`src/rtl/neuro_uart_rx_if.sv`:
```
// neuro_uart_rx_if: received-byte handshake plus error/status lines between the UART receiver and the loader
interface neuro_uart_rx_if;
  logic [7:0] rx_data;
  logic       rx_valid;
  logic       rx_ready;
  logic       rx_error;
  logic       rx_overrun;
  logic       rx_busy;
  logic       err_clr;
  modport master (output rx_data, rx_valid, rx_error, rx_overrun, rx_busy, input rx_ready, err_clr);
  modport slave  (input rx_data, rx_valid, rx_error, rx_overrun, rx_busy, output rx_ready, err_clr);
endinterface

```
`src/rtl/neuro_uart_rx.sv`:
```
// neuro_uart_rx: 8N1 serial receiver with bit-centre sampling, valid/ready output and sticky error flags
module neuro_uart_rx #(
  parameter int CLKS_PER_BIT = 87,
  parameter int SYNC_STAGES  = 2
) (
  input  logic CLK,
  input  logic RESET,
  input  logic RXD,
  neuro_uart_rx_if.master bus
);
  localparam int CW   = $clog2(CLKS_PER_BIT);
  localparam int HALF = CLKS_PER_BIT / 2;
  typedef enum logic [2:0] {IDLE, START, DATA, STOP, WAIT_IDLE} state_t;
  state_t                 state_q, state_d;
  logic [SYNC_STAGES-1:0] sync_q, sync_d;
  logic [CW-1:0]          cnt_q, cnt_d;
  logic [2:0]             bit_q, bit_d;
  logic [7:0]             shift_q, shift_d, data_q, data_d;
  logic                   valid_q, valid_d, err_q, err_d, ovr_q, ovr_d, busy_q, busy_d;
  logic                   rxd_s, half_end, bit_end, stop_s, good, bad, load;
  assign sync_d   = {sync_q[SYNC_STAGES-2:0], RXD};
  assign rxd_s    = sync_q[SYNC_STAGES-1];
  assign half_end = cnt_q == CW'(HALF - 1);
  assign bit_end  = cnt_q == CW'(CLKS_PER_BIT - 1);
  always_ff @(posedge CLK or posedge RESET) begin
    if (RESET) begin
      state_q <= IDLE;
      sync_q  <= '1;
      cnt_q   <= '0;
      bit_q   <= '0;
      shift_q <= '0;
      data_q  <= '0;
      valid_q <= 1'b0;
      err_q   <= 1'b0;
      ovr_q   <= 1'b0;
      busy_q  <= 1'b0;
    end else begin
      state_q <= state_d;
      sync_q  <= sync_d;
      cnt_q   <= cnt_d;
      bit_q   <= bit_d;
      shift_q <= shift_d;
      data_q  <= data_d;
      valid_q <= valid_d;
      err_q   <= err_d;
      ovr_q   <= ovr_d;
      busy_q  <= busy_d;
    end
  end
  always_comb begin
    state_d = state_q;
    cnt_d   = cnt_q + 1'b1;
    bit_d   = bit_q;
    shift_d = shift_q;
    case (state_q)
      IDLE: begin
        cnt_d = '0;
        if (!rxd_s) state_d = START;
      end
      START: if (half_end) begin
        cnt_d   = '0;
        bit_d   = '0;
        state_d = rxd_s ? IDLE : DATA;
      end
      DATA: if (bit_end) begin
        cnt_d          = '0;
        shift_d[bit_q] = rxd_s;
        bit_d          = bit_q + 1'b1;
        if (bit_q == 3'd7) state_d = STOP;
      end
      STOP: if (bit_end) begin
        cnt_d   = '0;
        state_d = rxd_s ? IDLE : WAIT_IDLE;
      end
      WAIT_IDLE: begin
        cnt_d = '0;
        if (rxd_s) state_d = IDLE;
      end
      default: begin
        cnt_d   = '0;
        state_d = IDLE;
      end
    endcase
  end
  // a good frame only replaces rx_data when the slot is free or being drained this cycle
  assign stop_s = (state_q == STOP) && bit_end;
  assign good   = stop_s && rxd_s;
  assign bad    = stop_s && !rxd_s;
  assign load   = good && (!valid_q || bus.rx_ready);
  always_comb begin
    data_d  = load ? shift_q : data_q;
    valid_d = good || (valid_q && !bus.rx_ready);
    ovr_d   = (good && valid_q && !bus.rx_ready) || (ovr_q && !bus.err_clr);
    err_d   = bad || (err_q && !bus.err_clr);
    busy_d  = state_d != IDLE;
  end
  assign bus.rx_data    = data_q;
  assign bus.rx_valid   = valid_q;
  assign bus.rx_error   = err_q;
  assign bus.rx_overrun = ovr_q;
  assign bus.rx_busy    = busy_q;
endmodule
```
`src/flat_wrapper.sv`:
```
// flat-port wrapper written by rule: the top's interface ports become plain ports
module neuro_uart_rx_flat 
#(
  parameter int CLKS_PER_BIT = 87,
  parameter int SYNC_STAGES  = 2
)
  (CLK, RESET, RXD, bus_rx_data, bus_rx_valid, bus_rx_error, bus_rx_overrun, bus_rx_busy, bus_rx_ready, bus_err_clr);
  neuro_uart_rx_if bus_i ();
  input  logic CLK;
  input  logic RESET;
  input  logic RXD;
  output wire logic [$bits(bus_i.rx_data)-1:0] bus_rx_data;
  output wire logic [$bits(bus_i.rx_valid)-1:0] bus_rx_valid;
  output wire logic [$bits(bus_i.rx_error)-1:0] bus_rx_error;
  output wire logic [$bits(bus_i.rx_overrun)-1:0] bus_rx_overrun;
  output wire logic [$bits(bus_i.rx_busy)-1:0] bus_rx_busy;
  input wire logic [$bits(bus_i.rx_ready)-1:0] bus_rx_ready;
  input wire logic [$bits(bus_i.err_clr)-1:0] bus_err_clr;
  assign bus_rx_data = bus_i.rx_data;
  assign bus_rx_valid = bus_i.rx_valid;
  assign bus_rx_error = bus_i.rx_error;
  assign bus_rx_overrun = bus_i.rx_overrun;
  assign bus_rx_busy = bus_i.rx_busy;
  assign bus_i.rx_ready = bus_rx_ready;
  assign bus_i.err_clr = bus_err_clr;
  neuro_uart_rx #(.CLKS_PER_BIT(CLKS_PER_BIT), .SYNC_STAGES(SYNC_STAGES)) u_core (.CLK(CLK), .RESET(RESET), .RXD(RXD), .bus(bus_i));
endmodule
```
`config.mk`:
```
export PLATFORM = asap7
export DESIGN_NAME = neuro_uart_rx_flat
export DESIGN_NICKNAME = d
export VERILOG_FILES = /design/src/rtl/neuro_uart_rx_if.sv /design/src/rtl/neuro_uart_rx.sv /design/src/flat_wrapper.sv
export SDC_FILE = /design/constraint.sdc
export NUM_CORES = 1
export LEC_CHECK = 0
export ABC_AREA = 1
export BUFFER_PORTS_ARGS = -buffer_cell BUFx2_ASAP7_75t_R
export CAP_MARGIN = 20
export CORE_ASPECT_RATIO = 1.4
export CORE_MARGIN = 2
export CORE_UTILIZATION = 39
export CORNER = BC
export DETAILED_ROUTE_END_ITERATION = 16
export HOLD_SLACK_MARGIN = 15.0
export PLACE_DENSITY_LB_ADDON = 0.2
export SKIP_LAST_GASP = 1
export SYNTH_ARGS = -nofsm -noshare
export SYNTH_HDL_FRONTEND = slang
export SYNTH_SLANG_ARGS = --single-unit
```
`constraint.sdc`:
```
# times in ps, capacitances in fF
create_clock -name CLK -period 250 [get_ports CLK]
set_input_delay 0 -clock CLK [delete_from_list [all_inputs] [get_ports CLK]]
set_output_delay 0 -clock CLK [all_outputs]
set_load 2 [all_outputs]
```
* Word-level counts from Yosys, hierarchy flattened
Index checks and enable logic that the tools add are counted.
** Word-level totals
- Output and inout bits :: 12
- Flip-flop bits (word level) :: 35
- Logic and storage cells :: 65
** Cells by class
- Reductions and logical operators :: 24
- $lt $le $gt $ge :: 2
- Equal/unequal tests :: 9
- $add $sub $neg :: 2
- Multiplexer cells :: 18
** Operators by type and width (count)
- $mux 3 :: 9
- $pmux 3 s5 :: 1
- $mux 7 :: 2
- $pmux 7 s2 :: 1
- $logic_and 1x1->1 :: 10
- $bwmux 8 :: 1
- $add 7x1->7 const B :: 1
- $eq 7x6->1 const B :: 1
- $eq 7x7->1 const B :: 1
- $eq 3x2->1 const B :: 2
- $eq 3x3->1 const B :: 2
- $pmux 3 s2 :: 1
- $logic_not 1->1 :: 4
- $logic_or 1x1->1 :: 4
- $lt 3x4->1 const B :: 1
- $ne 2x1->1 const B :: 2
- $add 3x1->3 const B :: 1
- $demux 1 s3 :: 1
- $eq 3x1->1 const B :: 1
- $ge 3x1->1 const B :: 1
- $logic_not 3->1 :: 1
- $reduce_and 3->1 :: 1
- $reduce_bool 3->1 :: 1
- $mux 2 :: 1
- 4 further kinds :: 4

* Longest topological paths before layout
Gate-level depths: netlist of run 1.
- Depth in word-level cells :: 6
- Depth in mapped cells :: 8
- Gate-level depth less buffers :: 8

* Least setup slack after synthesis of run 1
OpenSTA, ideal clock, no wires.
- Path kind :: reg2reg
- From :: register u_core.cnt_q[0]
- To :: register u_core.data_q[0], in the netlist u_core.bus.rx_data[0]
- Stages on the path, launching flop included :: 8
- Path slack :: 75.0 ps
- Arrival time :: 159.9 ps
- Period minus slack after synthesis :: 175.0 ps
- Setup time :: 15.1 ps
- Cell sequence :: DFFASRHQNx1 INVx2 NOR2x2 NAND2x2 NOR2x2 NAND3x2 OAI21x1 NAND2x1
** On the way
- Word-level cells in the longest chain between the ends :: 4
** RTL lines
- from (decl) :: RTL line neuro_uart_rx.sv:16 : logic [CW-1:0] cnt_q, cnt_d;
- from (signal assigned) :: RTL line neuro_uart_rx.sv:40 : cnt_q <= cnt_d;
- $eq 7x7->1 :: RTL line neuro_uart_rx.sv:24 : assign bit_end = cnt_q == CW'(CLKS_PER_BIT - 1);
- $logic_and 1x1->1 :: RTL line neuro_uart_rx.sv:86 : assign stop_s = (state_q == STOP) && bit_end;
- $logic_and 1x1->1 :: RTL line neuro_uart_rx.sv:87 : assign good = stop_s && rxd_s;
- $logic_and 1x1->1 :: RTL line neuro_uart_rx.sv:89 : assign load = good && (!valid_q || bus.rx_ready);
- to (signal assigned) :: RTL line neuro_uart_rx.sv:43 : data_q <= data_d;
- to (decl) :: RTL line neuro_uart_rx.sv:18 : logic [7:0] shift_q, shift_d, data_q, data_d;
No other way between the ends.
A chain may end at the register's enable or synchronous reset.

* Worst setup path in the final report of run 1
- From :: register u_core.state_q[1]
- To :: register u_core.shift_q[4]
** On the way
- Word-level cells in the longest chain between the ends :: 2
** RTL lines
- from (decl) :: RTL line neuro_uart_rx.sv:14 : state_t state_q, state_d;
- from (signal assigned) :: RTL line neuro_uart_rx.sv:38 : state_q <= state_d;
- $eq 3x2->1 :: RTL line neuro_uart_rx.sv:55 : case (state_q)
- $reduce_and 2->1 (no source line)
- to (signal assigned) :: RTL line neuro_uart_rx.sv:42 : shift_q <= shift_d;
- to (decl) :: RTL line neuro_uart_rx.sv:18
No other way between the ends.

==> results of run 1 <==
report_power, final:
part | total [mW] | leakage [nW] | internal [mW] | switching, mW
logic | 0.0611 | 14.1 | 0.0220 | 0.0391
registers | 0.149 | 3.65 | 0.134 | 0.0144
clock network | 0.145 | 0.647 | 0.0739 | 0.0715
state kept, by name (all words and copies together) (netlist names):
register and count:
u_core.sync_q 2, u_core.bus.rx_data 8, u_core.bus.rx_busy 1, u_core.bus.rx_overrun 1, u_core.bus.rx_error 1, u_core.shift_q 8, u_core.bus.rx_valid 1, u_core.bit_q 3
u_core.state_q 3, u_core.cnt_q 7
Yosys cell counts:
| library cell | number |
|---|---|
| OAI22x1 | 2 |
| BUFx6f | 4 |
| AND2x2 | 4 |
| OA21x2 | 1 |
| INVx3 | 1 |
| BUFx2 | 3 |
| DFFASRHQNx1 | 35 |
| AND2x4 | 1 |
| AND4x1 | 1 |
| AND3x1 | 8 |
| NAND3x1 | 20 |
| NOR3x1 | 2 |
| AO21x1 | 1 |
| NAND2x1 | 33 |
| OAI21x1 | 22 |
| NOR2x2 | 8 |
| NAND2x2 | 9 |
| INVx2 | 6 |
| BUFx3 | 1 |
| NOR3x2 | 3 |
| AOI21x1 | 3 |
| TIEHIx1 | 1 |
| INVx1 | 37 |
| NOR2x1 | 10 |
| OR4x1 | 3 |
| NAND3x2 | 2 |
worst register-to-register path: cells and delay by family, from the launching register on:
| kind | cells | stage delay [ps] |
|---|---|---|
| buffers and inverters | 2 | 34 |
| flip-flops | 1 | 65 |
| AND/OR/NAND/NOR | 4 | 86 |
cells by family (layout without fill, tap and decap cells):
logic type,Yosys count,count (layout),share of synthesized area
other cells,1,35,0.00135
simple gates,104,104,0.395
flops,35,35,0.409
buf+inv,52,88,0.0903
compound gates,29,29,0.105
per-layer routing:
layer	up-vias	global-route usage	routed length, um
M4	15	0.0139	23
M7	-	0	0
M2	1025	0.0687	163
M5	0	0.0119	11
M6	0	0	0
M1	781	-	-
M3	26	0.0915	286
path summary, 6_finish.rpt:
| kind | start | end | slack, ps |
|---|---|---|---|
| max in group asynchronous | RESET | u_core.cnt_q[6] | 179 |
| max | u_core.state_q[1] | u_core.shift_q[4] | 53 |
| min in group asynchronous | RESET | u_core.sync_q[0] | 22 |
| min | bus_rx_ready | u_core.bus.rx_data[1] | 17 |
| min reg2reg | u_core.sync_q[0] | u_core.sync_q[1] | 31 |
| max reg2reg | u_core.state_q[1] | u_core.shift_q[4] | 53 |
per-stage QoR:
step	worst slack (ps)	power [mW]	hold slack, ps	area [um2]	instances
2_1_floorplan	75.0	0.209	-9.97	34.0	255
3_3_place_gp	58.4	0.209	1.15	36.7	343
3_5_place_dp	56.8	0.209	1.32	36.7	343
4_1_cts	53.0	0.360	15.6	38.8	369
5_1_grt	44.7	0.370	15.6	38.8	369
6_report	53.1	0.355	17.0	38.8	369
area by class of cell:
class                           instances  area, um2  share of cell area
Clock buffer                            7      0.773              0.0199
Timing Repair Buffer                   36       2.65              0.0683
Inverter                               44       2.04              0.0526
Sequential cell                        35       13.3               0.342
Tie cell                               35       1.53              0.0394
Multi-Input combinational cell        133       16.2               0.418
Clock inverter                          1     0.0729             0.00188
Tap cell                               78       2.27              0.0586
timing repair:
action / in CTS / in global routing
hold buffers: 18 / 0
endpoints found under the setup margin: 0 / 0
hold endpoints to repair: 27 / 0
==> impl_metrics.tcl, run 1 <==
set metrics [dict create \
    start_util 0.405 \
    global_route_wire_length_before_repair_um 859 \
    die_x_um 11.7 \
    final_report_hold_violation_count 0 \
    worst_path_class_setup "reg2reg" \
    clkSlewWorstSetupHoldPaths_ps 25 \
    critPathRequiredTime_ps 275 \
    root_buffer "BUFx2" \
    htreeDepth 2 \
    fp.dieArea_um2 173 \
    grt.overflow.total 0 \
    grt_start_max_net_pins 20 \
    gr-usage-all-layers 0.0387 \
    layout.nets 295 \
    path_cells "INVx2, AND3x1, INVx2, NOR3x1, NAND3x1, NAND2x1" \
    critical_path_capture_point_type "flop" \
    io_pins 17 \
    synth_cell_type_count 26 \
    share_of_the_yosys_chip_area_belonging_to_registers 0.409 \
    worstRegToRegCells 6 \
    maxCapViolCount 0 \
    synth_cells 221 \
    row_count 39 \
    report.final.setup_viol 0 \
    critical-path-slowest-cell "DFFASRHQNx1" \
    worstSetupStartpointType "flop" \
    power.density_nw_per_um2 9150 \
    routabilityCongestion 0.535 \
    clockBufferDepth 2 \
    critical_path.most_common_cell "INVx2" \
    filler_cell_count 444 \
    finalWirelength_um 484 \
    tritoncts_num_sinks 35 \
    critical_path_s_top_delay_family "simple AND/OR/NAND/NOR gates" \
    leakagePower_nw 18.4 \
    post_route_cells_drive_above_1_share 0.271 \
    crit_path_largest_cell_delay_ps 65 \
    detailedRoute.firstPassIterationCount 2 \
    dp_hpwl_um 400 \
    worst_pin_slew_ps 78.7 \
    yosysWarnings 1 \
    post_cts_resized 0 \
    timing_max_transition_violations_final 0 \
    crit_cells 6 \
    crit_fanout 7 \
    synth_largest_type_area_fraction 0.409 \
    cts_buffers 5 \
    worstPathArrival_ps 222 \
    setup_tns_ps 0 \
    final_period_minus_worst_setup_slack_ps 197 \
    drc 0 \
    fmaxAchievable_mhz 5080 \
    post_synthesis_cell_area_um2 32.5 \
    routed_wire_length_per_instance_um 1.31 \
    vias 1847 \
    diodes 0 \
    cts_setup_buffers 0 \
    ys_ff_latch 35 \
    detail-route-antenna-nets 0 \
    synth.largest_area_cell "DFFASRHQNx1" \
    postLayoutCoreUtil 0.484 \
    tritoncts "built" \
    die-height_um 14.8 \
    worst_slew_margin_rel 0.754 \
    final_common_cell "BUFx2" \
    layout-area-overhead-vs-synth_pct 19.6 \
    layout.cells.most_common_list "39 x BUFx2, 37 x INVx1, 35 x DFFASRHQNx1, 35 x TIEHIx1, 33 x NAND2x1" \
    timing.critical_path.buf_inv 2 \
    fin_crit_sh 0.788 \
    clock_latency_ps 39 \
    setup_repair_after_global_routing_missed_its_margin "no" \
    worst_ir_drop_vdd_uv 2070 \
    post_synth_main_area_contributors "DFFASRHQNx1 41%, NAND3x1 9.9%, NAND2x1 8.9%, OAI21x1 7.9%, INVx1 5.0%" \
    holdPathStages 5 \
    min-delay-path-class "in2reg" \
    average_size_of_a_mapped_cell_um2 0.147 \
    clock-skew-final_ps 3.51 \
    io_buffer_count 16 \
    floorplan.core_area_um2 80.2 \
    drt-vias-per-instance 5.01 \
    first_iter_violations 9 \
    grt_pass1_vias 1872 \
    run_status "finished, final reports clean" \
]
No activity file was read; power rests on OpenSTA's default activity.
==> run 2, diff against run 1 <==
==> constraint.sdc (replaced) <==
# times in ps, capacitances in fF
create_clock -name CLK -period 210 [get_ports CLK]
set_input_delay 0 -clock CLK [delete_from_list [all_inputs] [get_ports CLK]]
set_output_delay 0 -clock CLK [all_outputs]
set_load 2 [all_outputs]
==> run 2 against run 1 <==
Hold slack better by 0.58 ps. Global-route usage grew 0.12 points. Via count grew 5.0%. Utilization increased by 0.93 points. Design area rose by 1.9%. Count of clock-buffer cells in the layout grew 1. Final cell count is 2.7% higher. Critical endpoint is now u_core.bus.rx_data[0]. Largest cell class unchanged. Largest power group unchanged.
==> impl_metrics.tcl, run 2 (same netlist as run 1, synthesis figures left out) <==
set metrics [dict create \
    wl_m4_um 22 \
    run_status "finished, final reports clean" \
    wl_m3_um 298 \
    cts_buffers 5 \
    die_x_um 11.7 \
    crit_path_largest_cell_delay_ps 62 \
    worstSetupStartpointType "flop" \
    grt_start_max_net_pins 20 \
    layout.cells.most_common_list "43 x BUFx2, 37 x INVx1, 35 x DFFASRHQNx1, 35 x TIEHIx1, 33 x NAND2x1" \
    detail_route.wirelength.m2_um 172 \
    grt_pass1_vias 1960 \
    detailedRoute.firstPassIterationCount 2 \
    layout.nets 305 \
    power.density_nw_per_um2 10400 \
    clockBufferDepth 2 \
    drc 0 \
    io_buffer_count 16 \
    critPathRequiredTime_ps 235 \
    gr-usage-all-layers 0.0399 \
    first_iter_violations 26 \
    final_period_minus_worst_setup_slack_ps 189 \
    detail-route-antenna-nets 0 \
    layout-area-overhead-vs-synth_pct 21.9 \
    global_route_wire_length_before_repair_um 886 \
    critical_path_s_top_delay_family "simple AND/OR/NAND/NOR gates" \
    diodes 0 \
    worst_slew_margin_rel 0.800 \
    maxCapViolCount 0 \
    final_report_hold_violation_count 0 \
    floorplan.core_area_um2 80.2 \
    clock_latency_ps 38 \
    cts_setup_buffers 0 \
    io_pins 17 \
    final_common_cell "BUFx2" \
    root_buffer "BUFx2" \
    total_power_mw 0.414 \
    critical-path-slowest-cell "DFFASRHQNx1" \
    r2r_setup_slack_ps 21 \
    leakagePower_nw 19.4 \
    area_taken_by_flip_flops_and_latches_um2 13.3 \
    worst_path_class_setup "reg2reg" \
    clock-skew-final_ps 2.99 \
    path_cells "INVx2, NOR2x2, NAND2x2, NOR2x2, NAND3x2, OAI21x1, NAND2x1" \
    timing_max_transition_violations_final 0 \
    post_cts_resized 0 \
    row_count 39 \
    die-height_um 14.8 \
    fmaxAchievable_mhz 5290 \
    crit_fanout 10 \
    multiInputGateArea_um2 16.2 \
    vias 1939 \
    filler_cell_count 444 \
    htreeDepth 2 \
    drt-vias-per-instance 5.12 \
    start_util 0.405 \
    grt.overflow.total 0 \
    fin_crit_sh 0.900 \
    final.hold.worst_slack_ps 17.6 \
    setup_tns_ps 0 \
    worst_pin_slew_ps 63.9 \
    min-delay-path-class "in2reg" \
    worstPathArrival_ps 215 \
    post_route_cells_drive_above_1_share 0.296 \
    finalWirelength_um 507 \
    routed_wire_length_per_instance_um 1.34 \
    routabilityCongestion 0.537 \
    clkSlewWorstSetupHoldPaths_ps 23 \
    tritoncts "built" \
    fp.dieArea_um2 173 \
    timing.critical_path.buf_inv 1 \
    critical_path.most_common_cell "NOR2x2" \
    dp_hpwl_um 408 \
    critical_path_capture_point_type "flop" \
    report.final.setup_viol 0 \
    worst_ir_drop_vdd_uv 3130 \
    setup_repair_after_global_routing_missed_its_margin "no" \
    tritoncts_num_sinks 35 \
]
run 2: worst paths after layout:
check	start	to	depth (start not counted)
max	u_core.cnt_q[0]	u_core.bus.rx_data[0]	7
min	bus_rx_ready	u_core.bus.rx_valid	6
max reg2reg	u_core.cnt_q[0]	u_core.bus.rx_data[0]	7
min reg2reg	u_core.sync_q[0]	u_core.sync_q[1]	1
max in group asynchronous	RESET	u_core.bit_q[0]	8
min in group asynchronous	RESET	u_core.sync_q[1]	7
run 2: repair_timing:
item                       CTS  global route
hold endpoints to repair    28             0
hold buffers                20             0
setup endpoints to repair    0             0
run 2: worst register-to-register path: stages (launching register included):
cell	delay, ps
DFFASRHQNx1	62
INVx2	14
NOR2x2	11
NAND2x2	14
NOR2x2	18
NAND3x2	30
OAI21x1	16
NAND2x1	11
run 2: final cells by class:
cell class | instances | area share
Tap cell | 78 | 0.0575
Timing Repair Buffer | 46 | 0.0884
Inverter | 44 | 0.0516
Sequential cell | 35 | 0.335
Tie cell | 35 | 0.0387
Clock buffer | 8 | 0.0188
Multi-Input combinational cell | 133 | 0.410
run 2: metrics by stage:
step | setup WS (ps) | util | std cells | cell area (um2)
final | 21.0 | 0.494 | 379 | 39.6
after global routing | 9.71 | 0.494 | 379 | 39.6
after CTS | 20.5 | 0.494 | 379 | 39.6
after detailed placement | 24.5 | 0.466 | 351 | 37.4
after global placement | 28.3 | 0.466 | 351 | 37.4
after floorplan | 35.0 | - | 255 | 34.0
run 2: metal layers:
metal / part of all wire / GRT usage
M7: 0 / 0
M6: 0 / 0
M5: 0.030 / 0.0141
M4: 0.043 / 0.0137
M3: 0.59 / 0.0956
M2: 0.34 / 0.0684
run 2: power breakdown:
part | internal, mW | leakage (nW) | total (mW) | switching, mW
registers | 0.160 | 3.65 | 0.173 | 0.0131
clock network | 0.0761 | 0.533 | 0.158 | 0.0815
logic | 0.0305 | 15.2 | 0.0828 | 0.0522
==> run 3, diff against run 2 <==
--- a/config.mk
+++ b/config.mk
@@ -6,11 +6,11 @@
 export NUM_CORES = 1
 export LEC_CHECK = 0
 export ABC_AREA = 1
+export ABC_CLOCK_PERIOD_IN_PS = 210
 export BUFFER_PORTS_ARGS = -buffer_cell BUFx2_ASAP7_75t_R
-export CAP_MARGIN = 20
 export CORE_ASPECT_RATIO = 1.4
 export CORE_MARGIN = 2
-export CORE_UTILIZATION = 39
+export CORE_UTILIZATION = 30
 export CORNER = BC
 export DETAILED_ROUTE_END_ITERATION = 16
 export HOLD_SLACK_MARGIN = 15.0
==> run 3 against run 2 <==
Final cell count up 3.2%. Non-clock buffer count rose by 2. Die area up 20%. Flip-flop and latch count unchanged. Global-route usage shrank 0.62 points.
==> impl_metrics.tcl, run 3 (same netlist as run 1, synthesis figures left out) <==
set metrics [dict create \
    vias 1884 \
    htreeDepth 2 \
    row_count 44 \
    filler_cell_count 536 \
    first_iter_violations 30 \
    worst_ir_drop_vdd_uv 4220 \
    routabilityCongestion 0.541 \
    final_report_hold_violation_count 0 \
    grt_start_max_net_pins 13 \
    grt.overflow.total 0 \
    maxCapViolCount 0 \
    detail-route-antenna-nets 0 \
    r2r_setup_slack_ps 20 \
    worst_path_class_setup "reg2reg" \
    setup_tns_ps 0 \
    start_util 0.314 \
    routed_wire_length_per_instance_um 1.31 \
    post_cts_resized 0 \
    report.final.setup_viol 0 \
    critical_path_capture_point_type "flop" \
    cts_buffers 5 \
    total_power_mw 0.457 \
    r2r_start "u_core.state_q[0]" \
    holdPathStages 6 \
    diodes 0 \
    crit_fanout 7 \
    io_pins 17 \
    layout-area-overhead-vs-synth_pct 24.1 \
    postLayoutCoreUtil 0.390 \
    global_route_wire_length_before_repair_um 908 \
    hold_ep "u_core.bus.rx_valid" \
    critPathRequiredTime_ps 238 \
    leakagePower_nw 19.8 \
    die-height_um 16.3 \
    power.density_nw_per_um2 11300 \
    dp_hpwl_um 425 \
    fin_crit_sh 0.904 \
    min_from "bus_rx_ready" \
    worstSetupStartpointType "flop" \
    die_x_um 12.8 \
    finalNonFillerCells 391 \
    clkSlewWorstSetupHoldPaths_ps 16 \
    gr-usage-all-layers 0.0337 \
    timing_max_transition_violations_final 0 \
    cts_hold_repair.buffers 21 \
    fp.dieArea_um2 209 \
    root_buffer "BUFx4" \
    grt_pass1_vias 2034 \
    drc 0 \
    worstPathArrival_ps 218 \
    placed_cells 362 \
    layout.nets 307 \
    floorplan.core_area_um2 103 \
    post_route_cells_drive_above_1_share 0.300 \
    layout.cells.most_common_list "37 x INVx1, 37 x BUFx2, 35 x DFFASRHQNx1, 35 x TIEHIx1, 33 x NAND2x1" \
    min-delay-path-class "in2reg" \
    clock_latency_ps 42 \
    detailedRoute.firstPassIterationCount 2 \
    clock-skew-final_ps 2.67 \
    final_period_minus_worst_setup_slack_ps 190 \
    tritoncts "built" \
    worst_slew_margin_rel 0.798 \
    worstRegToRegCells 5 \
    finalWirelength_um 512 \
    drt-vias-per-instance 4.82 \
    worst_pin_slew_ps 64.5 \
    run_status "finished, final reports clean" \
    io_buffer_count 16 \
    tritoncts_num_sinks 35 \
    fmaxAchievable_mhz 5270 \
    reg2reg_to "u_core.shift_q[5]" \
    clockBufferDepth 2 \
    cts_setup_buffers 0 \
    setup_repair_after_global_routing_missed_its_margin "no" \
]
==> run 3: layout make-up <==
class / count / area [um2] / share of cell area
Multi-Input combinational cell: 133 / 16.2 / 0.403
Tie cell: 35 / 1.53 / 0.0380
Inverter: 44 / 2.04 / 0.0507
Sequential cell: 35 / 13.3 / 0.329
Tap cell: 88 / 2.57 / 0.0637
Clock buffer: 7 / 0.919 / 0.0228
Timing Repair Buffer: 48 / 3.66 / 0.0908
Clock inverter: 1 / 0.0729 / 0.00181
==> run 3: worst max-delay path by stage <==
stage                           start               endpoint  depth (start not counted)
finish              u_core.state_q[0]      u_core.shift_q[5]                          5
global route        u_core.state_q[0]      u_core.shift_q[5]                          5
CTS                 u_core.state_q[0]      u_core.shift_q[5]                          5
detailed placement  u_core.state_q[0]      u_core.shift_q[5]                          5
global placement    u_core.state_q[0]      u_core.shift_q[5]                          5
floorplan             u_core.cnt_q[0]  u_core.bus.rx_data[0]                          7
==> run 3: metal layers <==
metal / vias up / GRT usage / wire, um
M1: 806 / - / -
M2: 1027 / 0.0580 / 175
M3: 35 / 0.0790 / 294
M4: 16 / 0.0123 / 27
M5: 0 / 0.0126 / 15
M6: 0 / 0 / 0
M7: - / 0 / 0
==> run 3: where the power goes <==
| group | total [mW] | internal (mW) | switching (mW) |
|---|---|---|---|
| clock network | 0.200 | 0.113 | 0.0876 |
| logic | 0.0818 | 0.0309 | 0.0508 |
| registers | 0.175 | 0.161 | 0.0140 |
| total | 0.457 | 0.304 | 0.152 |
==> run 3: critical path: stages, from the launching register on <==
cell         delay, ps
DFFASRHQNx1         66
AND3x1              47
INVx2               18
NOR3x1              23
NAND3x1             11
NAND2x1              9
==> run 3: through the flow <==
stage | worst slack (ps) | hold WS (ps) | area [um2]
detailed placement | 22.2 | 1.18 | 37.8
CTS | 18.4 | 15.8 | 40.3
finish | 20.1 | 16.1 | 40.3
global placement | 22.5 | 1.14 | 37.8
global route | 13.3 | 18.1 | 40.3
floorplan | 35.0 | -9.97 | 34.0
